File: src/rtl/spi_pkg.sv
// Shared types and constants for the SPI command-frame transmitter.
// Frame layout is {opcode[3:0], payload[11:0]}, sent MSB first.
package spi_pkg;

  localparam int FRAME_W = 16;

  localparam logic [3:0] OP_RSVD    = 4'h0;
  localparam logic [3:0] REQ_SPIN   = 4'h1;
  localparam logic [3:0] REQ_WIN    = 4'h2;
  localparam logic [3:0] REQ_UPDATE = 4'h3;

  typedef struct packed {
    logic [3:0]  opcode;
    logic [11:0] payload;
  } frame_t;

  typedef enum logic [2:0] {
    IDLE,
    SETUP,
    SHIFT,
    HOLD,
    GAP
  } state_e;

endpackage

File: src/rtl/spi_sclk_gen.sv
// SPI clock divider: toggles sclk every CLK_DIV cycles while enabled.
// rise_o/fall_o flag the cycle whose closing edge moves sclk.
module spi_sclk_gen
  import spi_pkg::*;
#(
  parameter int unsigned CLK_DIV = 4
) (
  input  logic clk_i,
  input  logic reset_i,
  input  logic en_i,
  output logic rise_o,
  output logic fall_o,
  output logic sclk_o
);

  localparam int unsigned CW = $clog2(CLK_DIV);

  logic [CW-1:0] cnt_q, cnt_d;
  logic          sclk_q, sclk_d;
  logic          tick;

  assign tick   = en_i && (cnt_q == CW'(CLK_DIV - 1));
  assign rise_o = tick && !sclk_q;
  assign fall_o = tick && sclk_q;
  assign sclk_o = sclk_q;

  always_comb begin
    cnt_d  = cnt_q;
    sclk_d = sclk_q;
    if (!en_i) begin
      cnt_d  = '0;
      sclk_d = 1'b0;
    end else if (tick) begin
      cnt_d  = '0;
      sclk_d = !sclk_q;
    end else begin
      cnt_d = cnt_q + CW'(1);
    end
  end

  always_ff @(posedge clk_i) begin
    if (reset_i) begin
      cnt_q  <= '0;
      sclk_q <= 1'b0;
    end else begin
      cnt_q  <= cnt_d;
      sclk_q <= sclk_d;
    end
  end

endmodule

File: src/rtl/spi_frame_tx.sv
// SPI mode-0 initiator for 16-bit opcode frames to the MCU.
// Define SPI_TX_READBACK_EN to capture the MCU reply on cipo.
module spi_frame_tx
  import spi_pkg::*;
#(
  parameter int unsigned CLK_DIV = 4
) (
  input  logic               clk,
  input  logic               reset,
  input  logic               req_valid,
  output logic               req_ready,
  input  logic [3:0]         req_opcode,
  input  logic [11:0]        req_payload,
  output logic               sclk,
  output logic               cs,
  output logic               copi,
  input  logic               cipo,
  output logic               rsp_valid,
  output logic [FRAME_W-1:0] rsp_data,
  output logic               err
);

  localparam int unsigned CW = $clog2(CLK_DIV);

  state_e               state_q, state_d;
  logic [FRAME_W-1:0]   sreg_q, sreg_d;
  logic [CW-1:0]        cnt_q, cnt_d;
  logic [3:0]           bits_q, bits_d;
  logic                 cs_q, cs_d;
  logic                 ready_q;
  logic                 vld_q, vld_d;
  logic                 err_q, err_d;
  logic                 start, rise, fall, sclk_en;
  frame_t               req_f;

  assign req_f   = '{opcode: req_opcode, payload: req_payload};
  assign sclk_en = (state_q == SETUP) || (state_q == SHIFT);

  spi_sclk_gen #(.CLK_DIV(CLK_DIV)) u_sclk (
    .clk_i   (clk),
    .reset_i (reset),
    .en_i    (sclk_en),
    .rise_o  (rise),
    .fall_o  (fall),
    .sclk_o  (sclk)
  );

  always_comb begin
    state_d = state_q;
    sreg_d  = sreg_q;
    cnt_d   = cnt_q;
    bits_d  = bits_q;
    cs_d    = cs_q;
    vld_d   = 1'b0;
    err_d   = 1'b0;
    start   = 1'b0;
    unique case (state_q)
      IDLE: begin
        if (req_valid && ready_q) begin
          if (req_opcode == OP_RSVD) begin
            err_d = 1'b1;
          end else begin
            start   = 1'b1;
            sreg_d  = req_f;
            bits_d  = '0;
            cs_d    = 1'b0;
            state_d = SETUP;
          end
        end
      end
      SETUP: begin
        if (rise) state_d = SHIFT;
      end
      SHIFT: begin
        if (fall) begin
          if (bits_q == 4'd15) begin
            cnt_d   = '0;
            state_d = HOLD;
          end else begin
            bits_d = bits_q + 4'd1;
            sreg_d = {sreg_q[FRAME_W-2:0], 1'b0};
          end
        end
      end
      HOLD: begin
        if (cnt_q == CW'(CLK_DIV - 1)) begin
          cnt_d   = '0;
          sreg_d  = '0;
          cs_d    = 1'b1;
          vld_d   = 1'b1;
          state_d = GAP;
        end else begin
          cnt_d = cnt_q + CW'(1);
        end
      end
      GAP: begin
        if (cnt_q == CW'(CLK_DIV - 1)) begin
          cnt_d   = '0;
          state_d = IDLE;
        end else begin
          cnt_d = cnt_q + CW'(1);
        end
      end
      default: state_d = IDLE;
    endcase
  end

  always_ff @(posedge clk) begin
    if (reset) begin
      state_q <= IDLE;
      sreg_q  <= '0;
      cnt_q   <= '0;
      bits_q  <= '0;
      cs_q    <= 1'b1;
      ready_q <= 1'b0;
      vld_q   <= 1'b0;
      err_q   <= 1'b0;
    end else begin
      state_q <= state_d;
      sreg_q  <= sreg_d;
      cnt_q   <= cnt_d;
      bits_q  <= bits_d;
      cs_q    <= cs_d;
      ready_q <= (state_d == IDLE);
      vld_q   <= vld_d;
      err_q   <= err_d;
    end
  end

  assign req_ready = ready_q;
  assign cs        = cs_q;
  assign copi      = sreg_q[FRAME_W-1];
  assign rsp_valid = vld_q;
  assign err       = err_q;

`ifdef SPI_TX_READBACK_EN
  logic [FRAME_W-1:0] rx_q, rx_d;
  logic [FRAME_W-1:0] rdata_q, rdata_d;

  always_comb begin
    rx_d    = rx_q;
    rdata_d = rdata_q;
    if (start) rx_d = '0;
    else if (rise) rx_d = {rx_q[FRAME_W-2:0], cipo};
    if (vld_d) rdata_d = rx_q;
  end

  always_ff @(posedge clk) begin
    if (reset) begin
      rx_q    <= '0;
      rdata_q <= '0;
    end else begin
      rx_q    <= rx_d;
      rdata_q <= rdata_d;
    end
  end

  assign rsp_data = rdata_q;
`else
  logic unused_cipo;
  logic unused_start;
  assign unused_cipo  = cipo;
  assign unused_start = start;
  assign rsp_data     = '0;
`endif

endmodule

File: config.mk
export PLATFORM = asap7
export DESIGN_NAME = spi_frame_tx
export DESIGN_NICKNAME = d
export VERILOG_FILES = /design/src/rtl/spi_pkg.sv /design/src/rtl/spi_sclk_gen.sv /design/src/rtl/spi_frame_tx.sv
export SDC_FILE = /design/constraint.sdc
export NUM_CORES = 1
export LEC_CHECK = 0
export BUFFER_PORTS_ARGS = -buffer_cell BUFx2_ASAP7_75t_R
export CAP_MARGIN = 20
export CORE_AREA = 1.5 1.5 8.8 9
export CORNER = BC
export DETAILED_ROUTE_END_ITERATION = 6
export DIE_AREA = 0 0 10.3 10.5
export HOLD_SLACK_MARGIN = 15.0
export PLACE_DENSITY = 0.82
export SLEW_MARGIN = 20
export SYNTH_ARGS = -nofsm -noshare
export SYNTH_HDL_FRONTEND = slang
export SYNTH_HIERARCHICAL = 1
export SYNTH_MINIMUM_KEEP_SIZE = 0
export SYNTH_SLANG_ARGS = --single-unit
export TNS_END_PERCENT = 100
File: constraint.sdc
# times in ps, capacitances in fF
create_clock -name clk -period 713 [get_ports clk]
set_clock_uncertainty 5 [all_clocks]
set_input_delay 106.95 -clock clk [delete_from_list [all_inputs] [get_ports clk]]
set_output_delay 106.95 -clock clk [all_outputs]
set_load 0.5 [all_outputs]
==> run metrics, run 1 <==
outcome finished, final reports clean; Slew Limit Headroom 69.0%; peak supply drop 0.826 mV; Worst Tran Pin Value around 99 ps; area delta synth->final 7.77%; post-cts resize count 0; Nets 249; Final Cell Area between 20 and 30 sq um; drt drc 0; Period Utilization, post-route 41.1%; Reg clk slew, reported paths 22 ps; via count about 1800; Avg Inst Size Synth 0.121 sq um; WL M3 216 um; Boundary Pins 42; crit path cell chain XOR2x2 -> AND2x2 -> AND3x1 -> NAND2x1 -> AOI21x1 -> OA211x2 -> NAND2x2 -> OA211x2; Via-to-Cell Ratio 6.42; family with the most delay on the worst path simple AND/OR/NAND/NOR gates; most frequent cells in the layout DFFHQNx1, BUFx2, INVx1; routability cong. approximately 0.49; final HPWL from detailed placement about 330 um; Yosys reg bits 32; Max-Cap Viols 0; Max Fanout on Critical Path 17; CTS H-tree lvls 2; critical path capture point type flop; Final Hold Vio Count 0; total track usage 5.32%; M4 routed WL roughly 48 um; Hold Crit Class reg2reg; Clock Tree Buf Depth 2; Power, Total 0.143 mW; # port buffers 24; share of layout cells above drive strength 1 between 20% and 30%; core box area 52.8 sq um; post-synth cell types 31; Routed Antenna Nets 0; final worst path period need 293 ps; Max Transition Viols Final 0; Setup Buffers After CTS 0; num rows 27; Worst setup SP type flop; die area 108 sq um; largest net degree at the start of global routing 24; vias in the first global route 1740; die height roughly 11 um; post-synthesis instance total 214; cell mode on critical path OA211x2; M2 Routed Length 176 um; Sum Neg Setup Slack 0 ps; Initial DRC Count 39; GRT overflow 0; commonest non-fill, non-tap cell in the layout DFFHQNx1; Starting Density 49.1%; pwr/cell area 5140 nW/um^2; mapped cell area 25.9 sq um; critical path arrival 317 ps; Setup-failing EPs final 0; CTS tree done; Placement Cell Area around 27 sq um; DR WL/cell 1.64 um; clock root cell BUFx2; slowest stage delay, CP 69 ps; Antenna Cells 0; WS Path Type reg2reg; worst path required time between 700 and 800 ps; fmax 3.41 GHz; Hold-fix buffers, CTS 0; uppermost layer routed M5; Die Span X 10.3 um; first-pass GRT wire length 771 um; CP max-delay cell DFFHQNx1; DRT Pass-1 Iters 2; LEAKAGE 15.2 nW; sequential share of the synthesized area between 30% and 40%; WP buf/inv 0; unrepaired setup endpoints after global routing no; clk sinks 32; Skew-Pair Late Insertion Delay 37 ps; Num CTS Buffers 5; yosys warns 33; final wirelength 466 um
-- logic make-up (layout without fill, tap and decap cells) --
group	count (synthesis)	after routing	synth area share, %
AOI/OAI and AO/OA	67	67	28.7
xor gates and xnor gates	2	2	1.30
buffers and inverters	62	63	15.3
DFF	32	32	36.0
other	1	16	0.169
and+or+nand+nor	50	50	18.5
-- registers in the layout, indices dropped and copies added (netlist names) --
register,flops
u_sclk/cnt_q,2
bits_q,4
rsp_valid,1
state_q,3
cs,1
req_ready,1
u_sclk/sclk_o,1
sreg_q,16
cnt_q,2
err,1
-- final timing paths --
kind	startpoint	end	slack, ps	depth (start not counted)
worst max-delay path	state_q[0]	sreg_q[15]	420	8
worst min register to register	bits_q[3]	bits_q[3]	35	1
worst min-delay path	bits_q[3]	bits_q[3]	35	1
worst max register to register	state_q[0]	sreg_q[15]	420	8
-- report_power, final --
group	leakage, nW	switching (mW)	internal (mW)
logic	9.60	0.0124	0.0150
clock network	0.391	0.0229	0.0164
registers	5.19	0.00233	0.0746
-- layout make-up --
type                            count  area [sq um]
Tie cell                           16         0.700
Clock buffer                        8         0.627
Inverter                           31          1.37
Fill cell                         280          24.8
Sequential cell                    32          9.33
Multi-Input combinational cell    119          12.6
Tap cell                           54          1.57
Timing Repair Buffer               24          1.75
-- stage by stage --
stage | hold slack, ps | utilization [%] | setup slack (ps) | std cells
finish | 35.2 | 52.9 | 420 | 284
global route | 38.0 | 52.9 | 411 | 284
CTS | 35.8 | 52.9 | 423 | 284
detailed placement | 34.5 | 51.7 | 420 | 276
global placement | 35.1 | 51.7 | 420 | 276
floorplan | 33.4 | - | 450 | 229
-- layer usage --
metal | track usage, % | up-vias
M1 | - | 739
M2 | 11.3 | 947
M3 | 10.2 | 107
M4 | 2.45 | 30
M5 | 2.04 | 0
M6 | 0 | 0
M7 | 0 | -
-- synthesized netlist by cell type (all sizes together) --
| cell | instances | share of area, % |
|---|---|---|
| AND4 | 8 | 3.3 |
| AO21 | 19 | 6.4 |
| AND5 | 2 | 0.90 |
| AOI211 | 1 | 0.68 |
| OR3 | 7 | 2.4 |
| AND2 | 1 | 0.34 |
| OAI21 | 2 | 0.90 |
| BUF | 31 | 10 |
| OA211 | 18 | 8.1 |
| NAND2 | 7 | 2.6 |
| OR2 | 2 | 0.68 |
| DFFHQN | 32 | 36 |
| OA21 | 8 | 3.2 |
| AO22 | 15 | 7.6 |
| XOR2 | 2 | 1.3 |
| NOR2 | 10 | 3.4 |
| OR4 | 3 | 1.2 |
| AOI21 | 4 | 1.8 |
| TIELO | 1 | 0.17 |
| INV | 31 | 5.3 |
| OR5 | 1 | 0.45 |
| AND3 | 8 | 2.7 |
| NAND3 | 1 | 0.62 |
Note: power is estimated with default switching activity, not from simulation.
==> inputs of run 2 (changes only) <==
Settings changed: PLACE_DENSITY 0.82 to 0.85.
Clock period 713 ps to 259 ps, I/O delays scaled along.
==> run 2 against run 1 <==
  * Hold slack worse by 16 ps
  * Power rose to 2.8 times the previous value
  * Core utilization up 1.9 points
  * Critical path type unchanged
  * Critical endpoint is now sreg_q[3]
  * Largest cell class unchanged
==> run metrics, run 2 (synthesis results as in run 1) <==
outcome finished, final reports clean; critical path arrival ~270 ps; largest registers sreg_q: 16 flops, bits_q: 4 flops, state_q: 3 flops; part of the power in registers 52.0%; Clock Tree Buf Depth 2; Initial DRC Count between 50 and 60; global routing's busiest layer M2; number of flip-flops in the largest register 16; Die Span X between 10 and 15 um; Routed Antenna Nets 0; Cell Count, Final, Fillers Out 294; first-pass GRT wire length 776 um; Period Utilization, post-route 93.7%; unrepaired setup endpoints after global routing no; largest net degree at the start of global routing 24; pwr/cell area 14000 nW/um^2; Via-to-Cell Ratio approximately 6.3; CP max-delay cell DFFHQNx1; Reg clk slew, reported paths between 20 and 25 ps; die height ~11 um; Nets approximately 260; final HPWL from detailed placement 339 um; drt drc 0; GRT overflow 0; clock root cell BUFx2; Starting Density 49.1%; vias in the first global route 1789; M3 GRT Util 10.2%; slowest stage delay, CP 44 ps; Hold-fix buffers, CTS 2; WS Path Type reg2reg; Logic pwr share 19.9%; most frequent cells in the layout DFFHQNx1, BUFx2, INVx1; Sum Neg Setup Slack 0 ps; CTS H-tree lvls 2; Final Hold Vio Count 0; CTS tree done; total track usage 5.43%; die area 108 sq um; switching part of the total 26.7%; routability cong. ~0.50; worst path required time 285 ps; post-cts resize count 0; Worst Tran Pin Value 99.1 ps; placed insts 283; LEAKAGE roughly 16 nW; critical path capture point type flop; peak supply drop 3.00 mV; Num CTS Buffers 5; Setup Buffers After CTS 0; final wirelength roughly 470 um; fmax between 4 and 5 GHz; GR Layer Usage M2 11.9%; Boundary Pins 42; Setup-failing EPs final 0; Antenna Cells 0; DR WL/cell 1.59 um; core box area 52.8 sq um; final worst path period need 243 ps; Skew-Pair Late Insertion Delay 38 ps; Clock Power Share 28.1%; Slew Limit Headroom 69.0%; switching power 0.108 mW; Max Fanout on Critical Path 11; Worst setup SP type flop; via count 1859; Max Transition Viols Final 0; cell mode on critical path OA211x2; Max-Cap Viols 0; cell internal pwr slightly below 0.3 mW; # port buffers 24; dpl ws 17.0 ps; share of layout cells above drive strength 1 32.5%; area delta synth->final 11.6%; clk sinks 32; DRT Pass-1 Iters 3; crit path cell chain XOR2x2 -> AND2x2 -> AND3x4 -> NAND2x1 -> AOI21x1 -> OA211x2 -> BUFx3 -> AO21x1 -> OA211x2; Hold Crit Class in2reg; register with the most flip-flops sreg_q; M4 usage 1.90%; num rows 27; Setup WS post-layout between 15 and 20 ps
run 2: cell count changes in the layout (fill, tap and decap cells not counted):
cell    before  now
BUFx3        0    7
BUFx4f       1    2
AND3x1       8    7
AND3x4       0    1
BUFx2       31   32
INVx3        0    1
run 2: cell type report:
type,count,area (sq um)
well taps,54,1.57
flip-flops and latches,32,9.33
clock buffers,7,0.598
fillers,291,23.9
clock inverters,1,0.0729
inverters,31,1.37
repair buffers,34,2.58
multi-input cells,119,12.7
tie cells,16,0.700
run 2: power by group through the flow:
stage / clock network [mW] / registers, mW / logic (mW)
finish: 0.113 / 0.210 / 0.0803
global route: 0.119 / 0.211 / 0.0844
CTS: 0.114 / 0.210 / 0.0796
detailed placement: 0 / 0.217 / 0.0785
global placement: 0 / 0.217 / 0.0780
floorplan: 0 / 0.217 / 0.0741
run 2: stage by stage:
stage	util (%)	total power, mW	instance area (sq um)	hold slack [ps]
2_1_floorplan	-	0.291	26.7	33.4
3_3_place_gp	53.1	0.295	28.0	35.6
3_5_place_dp	53.1	0.296	28.0	35.5
4_1_cts	54.6	0.404	28.8	15.3
5_1_grt	54.8	0.414	28.9	18.4
6_report	54.8	0.403	28.9	19.1
run 2: path summary, 6_finish.rpt:
| path | start | endpoint | depth (start not counted) | slack [ps] |
|---|---|---|---|---|
| max reg2reg | state_q[1] | sreg_q[3] | 9 | 16 |
| max | state_q[1] | sreg_q[3] | 9 | 16 |
| min | req_valid | err | 3 | 19 |
| min reg2reg | bits_q[3] | bits_q[3] | 1 | 36 |
run 2: routing by layer:
| metal | part of all wire [%] | wire length [um] |
|---|---|---|
| M2 | 39 | 182 |
| M3 | 47 | 219 |
| M4 | 8.3 | 39 |
| M5 | 5.8 | 27 |
| M6 | 0 | 0 |
| M7 | 0 | 0 |
run 2: critical path: cells and delay by family (launching register included):
family	cells	cell delay [ps]
AOI/OAI and AO/OA	4	78
and+or+nand+nor	3	54
DFF	1	44
xor gates and xnor gates	1	28
buffers and inverters	1	23
==> inputs of run 3 (changes only) <==
Settings changed: CAP_MARGIN 20 to not set, CORE_AREA 1.5 1.5 8.8 9 to 1 1 8.3 8.5, DIE_AREA 0 0 10.3 10.5 to 0 0 9.3 9.5, PLACE_DENSITY 0.85 to 0.82.
Clock period 259 ps to 240 ps, I/O delays scaled along.
==> run 3 against run 2 <==
  * Critical path depth did not move
  * Setup slack worse by 2.5 ps
  * Core utilization grew 1.1 points
  * Largest power group unchanged
  * Maximum frequency rose by 7.3%
  * First-iteration DRC count is 15% higher
  * Largest cell class unchanged
  * Count of clock-buffer cells in the layout stayed put
  * Die area decreased by 18%
==> run metrics, run 3 (synthesis results as in run 1) <==
outcome finished, final reports clean; M4 usage 2.53%; peak supply drop around 2.7 mV; Setup WS post-layout roughly 14 ps; routability cong. a little over 0.5; Cell Count, Final, Fillers Out approximately 300; Final Cell Area 29.5 sq um; Initial DRC Count just over 60; number of flip-flops in the largest register 16; total track usage between 6 and 7%; Max Fanout on Critical Path 7; CP max-delay cell DFFHQNx1; cell mode on critical path OA211x2; slowest stage delay, CP roughly 43 ps; LEAKAGE 17.2 nW; Final Hold Vio Count 0; final worst path period need 226 ps; GR Layer Usage M2 14.4%; DRT Pass-1 Iters 3; num rows 27; Die Span X 9.30 um; register with the most flip-flops sreg_q; Worst Tran Pin Value ~100 ps; WS Path Type reg2reg; fmax 4.42 GHz; largest net degree at the start of global routing 24; final wirelength around 450 um; Via-to-Cell Ratio roughly 6.3; Antenna Cells 0; largest registers sreg_q: 16 flops, bits_q: 4 flops, state_q: 3 flops; critical path arrival 251 ps; Max Transition Viols Final 0; Starting Density 49.1%; commonest non-fill, non-tap cell in the layout BUFx2; M3 GRT Util between 10 and 15%; GRT overflow 0; dpl ws 13.5 ps; first-pass GRT wire length 756 um; Power, Total 0.441 mW; final HPWL from detailed placement 331 um; Skew-Pair Late Insertion Delay 37 ps; Setup-failing EPs final 0; share of layout cells above drive strength 1 34.0%; clock root cell BUFx2; # port buffers 24; Clock Tree Buf Depth 2; via count roughly 1900; CTS H-tree lvls 2; clk sinks 32; global routing's busiest layer M2; Nets 264; Boundary Pins 42; Period Utilization, post-route between 90% and 100%; Placement Cell Area 28.6 sq um; worst path required time 264 ps; Multi-input gate area between 10 and 15 sq um; Slew Limit Headroom 68.2%; area delta synth->final 13.7%; Num CTS Buffers 5; Hold Crit Class in2reg; crit path cell chain XOR2x2 -> AND2x4 -> AND3x4 -> NAND2x2 -> AOI21x1 -> OA211x2 -> BUFx3 -> AO21x1 -> OA211x2; core box area 52.8 sq um; unrepaired setup endpoints after global routing no; vias in the first global route 1813; CTS tree done; Routed Antenna Nets 0; Worst setup SP type flop; drt drc 0; die height 9.50 um; Reg clk slew, reported paths ~21 ps; Max-Cap Viols 0; pwr/cell area roughly 15000 nW/um^2; Storage cell area a little over 9 sq um; placed insts 288; critical path capture point type flop; most frequent cells in the layout BUFx2, DFFHQNx1, INVx1; DR WL/cell approximately 1.5 um; die area 88.4 sq um; Sum Neg Setup Slack 0 ps; # fillers 308; fin util 55.8%; Hold Slack 18.3 ps
-- run 3: per-layer routing --
layer / share of wire (%) / wire length [um]
M5: 5.8 / 26
M4: 8.0 / 36
M3: 46 / 209
M7: 0 / 0
M6: 0 / 0
M2: 39 / 178
-- run 3: repair_timing --
action,4_1_cts,5_1_grt
setup buffers,0,0
gates resized for setup,0,0
hold buffers,2,1
hold endpoints to repair,5,1
-- run 3: area by class of cell --
cell class	count	area share [%]
clock buffers	7	2.28
inverters	31	4.65
multi-input cells	119	43.4
flip-flops and latches	32	31.7
well taps	54	5.35
tie cells	16	2.38
repair buffers	39	10.2
-- run 3: where the power goes --
group,leakage (nW),internal [mW],switching (mW)
clock,0.489,0.0613,0.0647
sequential,5.19,0.222,0.00468
combinational,11.6,0.0488,0.0403
total,17.2,0.332,0.110
-- run 3: worst max-delay path, delay by kind of cell, from the launching register on --
kind,cells,cell delay (ps)
AO/OA/AOI/OAI,4,72
XOR/XNOR,1,28
flip-flops,1,43
buffers and inverters,1,20
AND/OR/NAND/NOR,3,48
-- run 3: final timing paths --
| path | cells past startpoint | endpoint | start | slack (ps) |
|---|---|---|---|---|
| min reg2reg | 1 | bits_q[3] | bits_q[3] | 36 |
| max | 9 | sreg_q[4] | state_q[0] | 14 |
| min | 3 | err | req_valid | 18 |
| max reg2reg | 9 | sreg_q[4] | state_q[0] | 14 |
